**config.mk**
```make
export PLATFORM = ihp-sg13g2
export DESIGN_NAME = alu_req_arbiter
export DESIGN_NICKNAME = d
export VERILOG_FILES = /design/src/rtl/alu_arb_pkg.sv /design/src/rtl/rr_picker.sv /design/src/rtl/alu_req_arbiter.sv
export SDC_FILE = /design/constraint.sdc
export NUM_CORES = 1
export LEC_CHECK = 0
export BUFFER_PORTS_ARGS = -buffer_cell sg13g2_buf_2
export CORE_ASPECT_RATIO = 1.1
export CORE_MARGIN = 20
export CORE_UTILIZATION = 47
export DETAILED_ROUTE_END_ITERATION = 12
export GPL_TIMING_DRIVEN = 0
export PLACE_DENSITY_LB_ADDON = 0.08
export SLEW_MARGIN = 40
export SYNTH_ARGS = -nofsm -noshare
export SYNTH_HDL_FRONTEND = slang
export SYNTH_HIERARCHICAL = 1
export SYNTH_SLANG_ARGS = --single-unit
export TNS_END_PERCENT = 100
```
**constraint.sdc**
```tcl
create_clock -name clk -period 1.9 [get_ports clk]
set_clock_uncertainty 0.15 [all_clocks]
set_input_delay 0.285 -clock clk [delete_from_list [all_inputs] [get_ports clk]]
set_output_delay 0.285 -clock clk [all_outputs]
set_load 0.03 [all_outputs]
```
**src/rtl/alu_arb_pkg.sv**
```systemverilog
// Shared types and constants for the ALU request arbiter.
// Opcode encodings, FSM state enum and a carry-qualifier helper.
package alu_arb_pkg;

    localparam logic [1:0] OP_ADD = 2'b00;
    localparam logic [1:0] OP_SUB = 2'b01;
    localparam logic [1:0] OP_AND = 2'b10;
    localparam logic [1:0] OP_OR  = 2'b11;

    typedef enum logic [1:0] {
        S_IDLE    = 2'd0,
        S_ISSUE   = 2'd1,
        S_CAPTURE = 2'd2,
        S_RESP    = 2'd3
    } arb_state_t;

    // Only arithmetic ops produce a meaningful carry/borrow.
    function automatic logic op_has_carry(input logic [1:0] op);
        logic r;
        unique case (op)
            OP_ADD, OP_SUB: r = 1'b1;
            OP_AND, OP_OR:  r = 1'b0;
            default:        r = 1'b0;
        endcase
        return r;
    endfunction

endpackage

```
**src/rtl/rr_picker.sv**
```systemverilog
// Combinational round-robin first-valid search starting at ptr_i.
// Ports: valid_i (request vector), ptr_i (start index), grant_o (one-hot), idx_o.
module rr_picker
    import alu_arb_pkg::*;
#(
    parameter int N  = 4,
    parameter int IW = $clog2(N)
) (
    input  logic [N-1:0]  valid_i,
    input  logic [IW-1:0] ptr_i,
    output logic [N-1:0]  grant_o,
    output logic [IW-1:0] idx_o
);

    always_comb begin
        logic          found;
        logic [IW-1:0] j;
        grant_o = '0;
        idx_o   = '0;
        found   = 1'b0;
        j       = '0;
        for (int k = 0; k < N; k++) begin
            j = IW'((int'(ptr_i) + k) % N);
            if (!found && valid_i[j]) begin
                found      = 1'b1;
                grant_o[j] = 1'b1;
                idx_o      = j;
            end
        end
    end

endmodule

```
**src/rtl/alu_req_arbiter.sv**
```systemverilog
// Shares one registered serial ALU among N_REQ requesters: round-robin grant,
// operand issue, result capture with corrected flags, tagged valid/ready response.
// Ports: clk, reset (async, active-high); req_valid/req_ready/req_a/req_b/req_op
// per requester (packed); alu_a/alu_b/alu_op to ALU, alu_result/alu_carry back;
// rsp_valid/rsp_ready/rsp_id/rsp_result/rsp_carry/rsp_zero; busy.
// Option: ALU_ARB_PRIO0_EN gives requester 0 absolute priority.
module alu_req_arbiter
    import alu_arb_pkg::*;
#(
    parameter int N_REQ = 4,
    parameter int W     = 4
) (
    input  logic                     clk,
    input  logic                     reset,
    input  logic [N_REQ-1:0]         req_valid,
    output logic [N_REQ-1:0]         req_ready,
    input  logic [N_REQ*W-1:0]       req_a,
    input  logic [N_REQ*W-1:0]       req_b,
    input  logic [N_REQ*2-1:0]       req_op,
    output logic [W-1:0]             alu_a,
    output logic [W-1:0]             alu_b,
    output logic [1:0]               alu_op,
    input  logic [W-1:0]             alu_result,
    input  logic                     alu_carry,
    output logic                     rsp_valid,
    input  logic                     rsp_ready,
    output logic [$clog2(N_REQ)-1:0] rsp_id,
    output logic [W-1:0]             rsp_result,
    output logic                     rsp_carry,
    output logic                     rsp_zero,
    output logic                     busy
);

    localparam int IW = $clog2(N_REQ);

    arb_state_t    state_q, state_d;
    logic [IW-1:0] ptr_q, ptr_d;
    logic [IW-1:0] id_q, id_d;
    logic [W-1:0]  a_q, a_d;
    logic [W-1:0]  b_q, b_d;
    logic [1:0]    op_q, op_d;
    logic [W-1:0]  res_q, res_d;
    logic          carry_q, carry_d;
    logic          zero_q, zero_d;

    logic [N_REQ-1:0] pick_valid;
    logic [N_REQ-1:0] pick_grant;
    logic [IW-1:0]    pick_idx;
    logic [N_REQ-1:0] grant;
    logic [IW-1:0]    grant_idx;
    logic             any_req;
    logic [IW:0]      id_inc;
    logic [IW-1:0]    ptr_next;
    logic             ptr_adv;

    assign any_req = |req_valid;

`ifdef ALU_ARB_PRIO0_EN
    // Requester 0 bypasses the rotation; the pointer only orders 1..N-1.
    assign pick_valid = {req_valid[N_REQ-1:1], 1'b0};
    assign grant      = req_valid[0] ? N_REQ'(1) : pick_grant;
    assign grant_idx  = req_valid[0] ? '0 : pick_idx;
    assign ptr_adv    = (id_q != '0);
`else
    assign pick_valid = req_valid;
    assign grant      = pick_grant;
    assign grant_idx  = pick_idx;
    assign ptr_adv    = 1'b1;
`endif

    rr_picker #(
        .N  (N_REQ),
        .IW (IW)
    ) u_picker (
        .valid_i (pick_valid),
        .ptr_i   (ptr_q),
        .grant_o (pick_grant),
        .idx_o   (pick_idx)
    );

    // (g+1) mod N_REQ without relying on N_REQ being a power of two.
    assign id_inc   = {1'b0, id_q} + {{IW{1'b0}}, 1'b1};
    assign ptr_next = (id_inc >= (IW+1)'(N_REQ)) ? '0 : id_inc[IW-1:0];

    always_ff @(posedge clk or posedge reset) begin
        if (reset) begin
            state_q <= S_IDLE;
            ptr_q   <= '0;
            id_q    <= '0;
            a_q     <= '0;
            b_q     <= '0;
            op_q    <= '0;
            res_q   <= '0;
            carry_q <= 1'b0;
            zero_q  <= 1'b0;
        end else begin
            state_q <= state_d;
            ptr_q   <= ptr_d;
            id_q    <= id_d;
            a_q     <= a_d;
            b_q     <= b_d;
            op_q    <= op_d;
            res_q   <= res_d;
            carry_q <= carry_d;
            zero_q  <= zero_d;
        end
    end

    always_comb begin
        state_d   = state_q;
        ptr_d     = ptr_q;
        id_d      = id_q;
        a_d       = a_q;
        b_d       = b_q;
        op_d      = op_q;
        res_d     = res_q;
        carry_d   = carry_q;
        zero_d    = zero_q;
        req_ready = '0;
        unique case (state_q)
            S_IDLE: begin
                if (any_req) begin
                    req_ready = grant;
                    id_d      = grant_idx;
                    a_d       = req_a[int'(grant_idx)*W +: W];
                    b_d       = req_b[int'(grant_idx)*W +: W];
                    op_d      = req_op[int'(grant_idx)*2 +: 2];
                    state_d   = S_ISSUE;
                end
            end
            S_ISSUE: begin
                state_d = S_CAPTURE;
            end
            S_CAPTURE: begin
                // Zero is derived here; the ALU's own zero flag is stale.
                res_d   = alu_result;
                carry_d = alu_carry & op_has_carry(op_q);
                zero_d  = (alu_result == '0);
                state_d = S_RESP;
            end
            S_RESP: begin
                if (rsp_ready) begin
                    if (ptr_adv) begin
                        ptr_d = ptr_next;
                    end
                    state_d = S_IDLE;
                end
            end
            default: begin
                state_d = S_IDLE;
            end
        endcase
    end

    assign alu_a      = a_q;
    assign alu_b      = b_q;
    assign alu_op     = op_q;
    assign rsp_valid  = (state_q == S_RESP);
    assign rsp_id     = id_q;
    assign rsp_result = res_q;
    assign rsp_carry  = carry_q;
    assign rsp_zero   = zero_q;
    assign busy       = (state_q != S_IDLE);

endmodule

```
==> metrics.txt, run 1 <==
max-fanout violation count=0; status=complete, no violations; Setup WS pre-CTS=-196 ps; Std-Cell Rows=19; Slew Viols, Final=0; Pre-antenna DRT Iters=4; final worst slack=~130 ps; most common cell after layout, fill and taps aside=buf_2; routed vias/inst=5.26; Skew-Pair Late Insertion Delay=roughly 190 ps; Metal3 Resource Use GR=0.104; root buf cell=buf_4; min cycle time layout=~1800 ps; # IOs=between 70 and 80; Worst VDD drop=2.00 mV; first-pass GRT wire length=8320 microns; n_taps=0; Final Net Count=253; grt ovf=0; RD Place Congestion=0.629; ant diodes=0; Compound-Gate Fraction of Synth Area=0.0761; XOR/XNOR share of the synthesized area=0.00609; Cell Pwr Density=714 mW/mm^2; clk slew on worst S/H paths=40 ps; Top FF cell, synth=dfrbpq_1; Sink Count=22; IO Port Bufs=75; RSZ-0062 raised after global routing=no; Lkg Pwr=123 nW; most frequent cells in the layout=77 x buf_2, 22 x dfrbpq_1, 13 x mux2_1; fill count=249; Mapped Cells=109; fmax=565 MHz; post-layout util=0.664; CTS max path bufs=2; Crit. End Element=output port; total track usage=0.0642; 1st-iter DRT viols=25; Power Total=2.30 mW; max_cap viols=0; number of global-route vias before repair=about 1200; Num CTS Buffers=5; Layout Area Growth over Synthesis=35.5%; post-DP HPWL=4770 microns; Slew headroom=0.904; register area share after synthesis=0.452; Die Y=115 microns; core area=roughly 0.005 sq mm; critical path fanouts, max=8; CTS tree=built; Final ANT Viol Nets=0; final hold vios=0; sequential cell area=0.00108 sq mm; fin crit share=0.931; largest family of logic cells by synthesized area=multiplexers; multi-input combinational cell area=~0.0012 sq mm; synthesized area=0.00238 sq mm; GR Util Metal2=0.160; mux contribution to synthesized area=0.309; Avg WL per Cell=27.4 microns; Avg Synthesized Cell Area=21.9 sq um; flop and latch count out of synthesis=22; via count=about 1100; share of layout cells above drive strength 1=0.478; simple-gate share of the synthesized area=0.101; Worst Setup Start Kind=register; initial antenna violation count=0; HP Class=in -> reg; Crit Path Class=reg -> out; Least-Margin Pin Slew=241 ps; total wire length=5510 microns; die area=between 0.01 and 0.015 sq mm; setup TNS=0 ps; Metal4 GRT Util=0; largest net degree at the start of global routing=9; Starting Density=0.490; CP required=1460 ps; Syn Nets=161; Yosys cell types=25; Setup violations, final=0; grt peak-use layer=Metal2; DRC violation count after routing=0; die width=108 microns; CP Data Arrival Time=1330 ps; hold_ws=between 100 and 150 ps; H-tree depth=2; Yosys warning count=4
[registers in the layout, indices dropped and copies added, names as in the netlist]
| signal | flops |
|---|---|
| alu_a | 4 |
| alu_b | 4 |
| alu_op | 2 |
| ptr_q | 2 |
| rsp_carry | 1 |
| rsp_id | 2 |
| rsp_result | 4 |
| rsp_zero | 1 |
| state_q | 2 |
[worst max-delay path, cell delays in order (launching register included)]
cell	delay [ps]
dfrbpq_1	220
or2_1	150
nor2_2	200
buf_8	140
buf_1	190
and2_1	140
buf_2	110
[logic make-up after synthesis]
family,count (synthesis)
buffers and inverters,12
muxes,29
xor gates and xnor gates,1
and+or+nand+nor,26
DFF,22
AOI/OAI and AO/OA,19
[power by group]
part	internal (mW)	switching [mW]
sequential	0.936	0.0906
combinational	0.579	0.504
clock	0.100	0.0950
total	1.62	0.689
[final cells by class]
class                   instances  share of cell area
clock inverters                 2             0.00337
inverters                       7              0.0124
plain buffers                   5              0.0287
repair buffers                 85               0.236
multi-input cells              75               0.363
flip-flops and latches         22               0.334
clock buffers                   5              0.0225
[per-stage QoR]
step | instances | instance area (sq um)
global placement | 184 | 3060
CTS | 200 | 3220
detailed placement | 193 | 3130
global route | 201 | 3230
finish | 201 | 3230
floorplan | 109 | 2380
[metal layers]
metal   vias to the layer above  wire length [microns]  share of wire
Metal4                        0                     35         0.0064
Metal2                      433                   2960           0.54
Metal1                      609                      -              -
Metal3                       16                   2510           0.46
Metal5                        -                      0              0
[cells in the mapped netlist, types with 2 or more instances]
cell type / instances / share of area
mux4_1: 10 / 0.16
inv_1: 6 / 0.014
nor2b_2: 2 / 0.011
a21oi_1: 7 / 0.027
buf_1: 2 / 0.0061
nor2_1: 2 / 0.0061
dfrbpq_1: 22 / 0.45
o21ai_1: 9 / 0.034
nand2_1: 9 / 0.027
mux2_2: 6 / 0.050
nand2b_1: 3 / 0.011
mux2_1: 13 / 0.099
and2_1: 5 / 0.019
a22oi_1: 2 / 0.0091
[what timing repair did]
action,4_1_cts,5_1_grt
hold buffers,0,0
endpoints found under the setup margin,7,8
gates resized for setup,2,1
setup buffers,0,1
pin swaps,0,1
[worst paths after layout]
| check | startpoint | to | slack [ps] | cells after the start |
|---|---|---|---|---|
| hold / removal | alu_carry | rsp_carry$_DFFE_PP0P_ | 120 | 3 |
| setup / recovery | state_q[0]$_DFFE_PP0P_ | req_ready[2] | 130 | 6 |
| min in group asynchronous | reset | state_q[1]$_DFFE_PP0P_ | 290 | 3 |
| max in group asynchronous | reset | ptr_q[1]$_DFFE_PP0P_ | 1020 | 4 |
| setup reg to reg | ptr_q[1]$_DFFE_PP0P_ | alu_op[0]$_DFFE_PP0P_ | 210 | 9 |
| hold reg to reg | rsp_carry$_DFFE_PP0P_ | rsp_carry$_DFFE_PP0P_ | 140 | 2 |
Power figures use the tool's default switching activity.
==> run 2: changes to the inputs <==
==> constraint.sdc (replaced) <==
create_clock -name clk -period 1.9 [get_ports clk]
set_clock_uncertainty 0.15 [all_clocks]
set_input_delay 0.38 -clock clk [delete_from_list [all_inputs] [get_ports clk]]
set_output_delay 0.38 -clock clk [all_outputs]
set_load 0.03 [all_outputs]
==> metrics.txt, run 2 (synthesis gave the netlist of run 1 again) <==
n_taps=0 (unchanged); Crit Path Class=in -> out; Setup violations, final=0 (unchanged); max_cap viols=0 (unchanged); hold_sp=rsp_carry$_DFFE_PP0P_; fill count=250 (+0.40%); IO Port Bufs=75 (unchanged); DRC violation count after routing=0 (unchanged); root buf cell=buf_4; slowest stage cell, crit path=nor4_2; CP max stage delay=190 ps (-30 ps); Lkg Pwr=122 nW (-0.78%); core area=0.00486 sq mm (unchanged); most common cell after layout, fill and taps aside=buf_2; RR Startpoint=ptr_q[1]$_DFFE_PP0P_; Hold Crit Depth=2 (-1); routed vias/inst=5.26 (about the same); Die Y=115 microns (unchanged); # IOs=76 (unchanged); final hold vios=0 (unchanged); most frequent cells in the layout=77 x buf_2, 22 x dfrbpq_1, 13 x mux2_1; CP required=1370 ps (-90 ps); Final ANT Viol Nets=0 (unchanged); CTS tree=built; Starting Density=0.490 (unchanged); hold path endpoint=rsp_carry$_DFFE_PP0P_; Slew headroom=0.902 (-0.00145); most frequent CP cell=buf_2; Cell Pwr Density=712 mW/mm^2 (-0.28%); Final Net Count=255 (+0.79%); post-layout util=0.667 (+0.00299); Num CTS Buffers=5 (unchanged); post-DP HPWL=4770 microns (unchanged); Least-Margin Pin Slew=245 ps (+3.64 ps); Setup WS pre-CTS=-231 ps (-34.9 ps); largest net degree at the start of global routing=9 (unchanged); multi-input combinational cell area=0.00117 sq mm (unchanged); Pre-antenna DRT Iters=4 (unchanged); critical path fanouts, max=8 (unchanged); total wire length=5520 microns (+0.25%); Worst Setup Start Kind=primary input; RSZ-0062 raised after global routing=no; Skew-Pair Late Insertion Delay=190 ps (about the same); die width=108 microns (unchanged); reg-to-reg setup timing slack=210 ps (about the same); 1st-iter DRT viols=31 (+24%); H-tree depth=2 (unchanged); status=complete, no violations; Slew Viols, Final=0 (unchanged); via count=1068 (+0.95%); HP Class=reg -> reg; critical path, cell by cell=buf_2 > nor4_2 > nor2_2 > buf_8 > buf_1 > and2_1 > buf_2; total track usage=0.0642 (unchanged); min cycle time layout=1800 ps (+29.3 ps); Worst R2R Path Depth=9 (unchanged); grt ovf=0 (unchanged); Layout Area Growth over Synthesis=36.1%; share of layout cells above drive strength 1=0.473 (-0.00471); Reg2Reg Capture Point=alu_op[0]$_DFFE_PP0P_; first-pass GRT wire length=8320 microns (unchanged); hold_buf cts=0 (unchanged); Worst VDD drop=2.02 mV (+1.2%); CTS max path bufs=2 (unchanged); Worst Setup SP=req_valid[3]; final worst slack=102 ps (-29.3 ps); fin crit share=0.946 (+0.0154); sequential cell area=0.00108 sq mm (unchanged); Avg WL per Cell=27.2 microns (-0.73%); fmax=556 MHz (-1.6%); initial antenna violation count=0 (unchanged); Crit. End Element=output port; CP Data Arrival Time=1270 ps (-60 ps); die area=0.0124 sq mm (unchanged); Std-Cell Rows=19 (unchanged); clk slew on worst S/H paths=40 ps (about the same); max-fanout violation count=0 (unchanged); number of global-route vias before repair=1217 (unchanged); RD Place Congestion=0.629 (unchanged); Sink Count=22 (unchanged); ant diodes=0 (unchanged)
run 2: cell types whose count changed in the layout (fill, tap and decap cells not counted), sizes merged:
cell,change
buf,+2
run 2: worst max-delay path by stage:
stage | endpoint | slack [ps]
global placement | alu_b[3]$_DFFE_PP0P_ | 20
CTS | req_ready[0] | 10
finish | req_ready[0] | 100
floorplan | alu_op[1]$_DFFE_PP0P_ | 260
global route | req_ready[0] | 20
detailed placement | alu_a[2]$_DFFE_PP0P_ | -230
run 2: cell type report:
| class | instances | area share |
|---|---|---|
| Inverter | 7 | 0.0123 |
| Multi-Input combinational cell | 75 | 0.361 |
| Buffer | 5 | 0.0285 |
| Clock buffer | 5 | 0.0224 |
| Sequential cell | 22 | 0.332 |
| Timing Repair Buffer | 87 | 0.240 |
| Clock inverter | 2 | 0.00336 |
run 2: through the flow:
step                      power [mW]  instance area (sq um)  cells  TNS, ps  hold slack (ps)
after floorplan                 1.80                   2380    109        0              140
after global placement          2.08                   3060    184        0              121
after detailed placement        2.12                   3130    193    -1520              140
after CTS                       2.32                   3220    200        0              151
after global routing            2.43                   3240    203        0              163
final                           2.31                   3240    203        0              144
run 2: repair_timing:
| item | in CTS | in global routing |
|---|---|---|
| gates resized for setup | 2 | 1 |
| endpoints found under the hold margin | 0 | 0 |
| setup endpoints to repair | 7 | 11 |
| setup buffers | 0 | 3 |
| pin swaps | 0 | 1 |
run 2: worst max-delay path: cells and delay by family:
kind / cells / cell delay [ps]
buffers and inverters: 4 / 460
AND/OR/NAND/NOR: 3 / 420
run 2: metal layers:
layer | share of wire | GRT usage | wire length (microns)
Metal4 | 0.0063 | 0 | 35
Metal3 | 0.45 | 0.104 | 2510
Metal5 | 0 | 0 | 0
Metal2 | 0.54 | 0.160 | 2980
run 2: where the power goes:
| group | total [mW] | switching, mW | internal, mW |
|---|---|---|---|
| Sequential | 1.03 | 0.0900 | 0.936 |
| Combinational | 1.09 | 0.505 | 0.582 |
| Clock | 0.195 | 0.0948 | 0.100 |
==> run 3: changes to the inputs <==
CORE_UTILIZATION = 48   (was 47)
CTS_BUF_LIST = sg13g2_buf_4   (was not set)
==> metrics.txt, run 3 (synthesis gave the netlist of run 1 again) <==
Worst VDD drop=4.09 mV (+100%); Cell Pwr Density=716 mW/mm^2 (+0.58%); via count=1132 (+6.0%); n_taps=0 (unchanged); root buf cell=buf_4; fmax=556 MHz (about the same); Final Net Count=254 (-0.39%); Setup violations, final=0 (unchanged); Crit. End Element=output port; most frequent CP cell=buf_2; fill count=206 (-18%); crit path capture=req_ready[3]; multi-input combinational cell area=0.00117 sq mm (unchanged); CTS tree=built; largest net degree at the start of global routing=9 (unchanged); IO Port Bufs=75 (unchanged); Skew-Pair Late Insertion Delay=190 ps (about the same); die width=107 microns (-0.66%); grt ovf=0 (unchanged); Slew Viols, Final=0 (unchanged); DRC violation count after routing=0 (unchanged); Die Y=114 microns (-0.68%); final hold vios=0 (unchanged); # IOs=76 (unchanged); Layout Area Growth over Synthesis=35.8%; fin crit share=0.946 (about the same); slowest stage cell, crit path=nor4_2; first-pass GRT wire length=8730 microns (+4.9%); Metal4 WL post-DR=119 microns (+240%); Std-Cell Rows=18 (-1); initial antenna violation count=0 (unchanged); max_cap viols=0 (unchanged); Avg WL per Cell=28.5 microns (+4.9%); critical path fanouts, max=8 (unchanged); max-fanout violation count=0 (unchanged); number of global-route vias before repair=1257 (+3.3%); Num CTS Buffers=5 (unchanged); Metal3 WL=2600 microns (+3.5%); H-tree depth=2 (unchanged); die area=0.0122 sq mm (-1.3%); CP Data Arrival Time=1270 ps (about the same); CP required=1370 ps (about the same); Worst R2R Path Depth=8 (-1); RSZ-0062 raised after global routing=no; core area=0.00454 sq mm (-6.6%); Starting Density=0.525 (+0.0347); min cycle time layout=1800 ps (-0.222 ps); Reg2Reg Capture Point=alu_op[0]$_DFFE_PP0P_; share of layout cells above drive strength 1=0.475 (+0.00234); critical path, cell by cell=buf_2 > nor4_2 > nor2_2 > buf_8 > buf_1 > and2_1 > buf_2; Lkg Pwr=107 nW (-12%); clk slew on worst S/H paths=40 ps (about the same); CP max stage delay=200 ps (about the same); most common cell after layout, fill and taps aside=buf_2; Pre-antenna DRT Iters=4 (unchanged); Worst Setup SP=req_valid[3]; status=complete, no violations; routed vias/inst=5.60 (+6.5%); post-route non-filler standard cell count=202 (-0.49%); hold_buf cts=0 (unchanged); Crit Path Class=in -> out; total wire length=5760 microns (+4.4%); RR Startpoint=ptr_q[1]$_DFFE_PP0P_; 1st-iter DRT viols=55 (+77%); Slew headroom=0.907 (+0.00435); HP Class=reg -> reg; sequential cell area=0.00108 sq mm (unchanged); setup TNS=0 ps (unchanged); Power Total=2.32 mW (+0.36%); dpl cells=193 (unchanged); hold_ws=150 ps (+6.16 ps); RD Place Congestion=0.611 (-2.9%); Least-Margin Pin Slew=234 ps (-10.9 ps); CTS max path bufs=2 (unchanged); Worst Setup Start Kind=primary input; ant diodes=0 (unchanged); most frequent cells in the layout=77 x buf_2, 22 x dfrbpq_1, 13 x mux2_1; Sink Count=22 (unchanged); post-layout util=0.713 (+0.0456); Routed Metal2 length=3040 microns (+2.3%); reg-to-reg setup timing slack=170 ps (-40 ps); total track usage=0.0680 (+0.00374); Final ANT Viol Nets=0 (unchanged); post-DP HPWL=4910 microns (+3.0%)
## run 3: cell types whose count changed in the layout (fill, tap and decap cells not counted), sizes merged
cell  change
buf       -1
## run 3: routing by layer
metal	share of wire	GRT usage	vias up
Metal1	-	-	617
Metal2	0.53	0.171	493
Metal3	0.45	0.106	22
Metal4	0.021	0.00322	0
Metal5	0	0	-
## run 3: timing repair
item,4_1_cts,5_1_grt
pin swaps,2,1
setup endpoints to repair,12,8
resized for setup,2,1
setup buffers,2,0
cloned,0,0
## run 3: metrics by stage
| step | cell area (sq um) | setup WS (ps) |
|---|---|---|
| 5_1_grt | 3240 | 14.3 |
| 3_3_place_gp | 3060 | 50.2 |
| 3_5_place_dp | 3130 | -288 |
| 2_1_floorplan | 2380 | 257 |
| 6_report | 3240 | 102 |
| 4_1_cts | 3230 | 69.1 |
## run 3: final cells by class
class,instances,share of cell area
Sequential cell,22,0.333
Clock buffer,5,0.0224
Multi-Input combinational cell,75,0.362
Clock inverter,2,0.00337
Timing Repair Buffer,86,0.238
Inverter,7,0.0123
Buffer,5,0.0286
## run 3: how the worst min path moves through the flow
stage                                start                endpoint  slack, ps  cells after the start
floorplan           state_q[1]$_DFFE_PP0P_  state_q[0]$_DFFE_PP0P_        140                      2
global placement     rsp_carry$_DFFE_PP0P_   rsp_carry$_DFFE_PP0P_        120                      2
detailed placement   rsp_carry$_DFFE_PP0P_   rsp_carry$_DFFE_PP0P_        140                      2
CTS                  rsp_carry$_DFFE_PP0P_   rsp_carry$_DFFE_PP0P_        150                      2
global route         rsp_carry$_DFFE_PP0P_   rsp_carry$_DFFE_PP0P_        170                      2
finish               rsp_carry$_DFFE_PP0P_   rsp_carry$_DFFE_PP0P_        150                      2
## run 3: critical path: cells and delay by family
kind                   cells  cell delay (ps)
buffers and inverters      4              470
and+or+nand+nor            3              420
## run 3: power breakdown
part	switching [mW]	internal [mW]
Sequential	0.0938	0.936
Combinational	0.509	0.581
Clock	0.0967	0.100
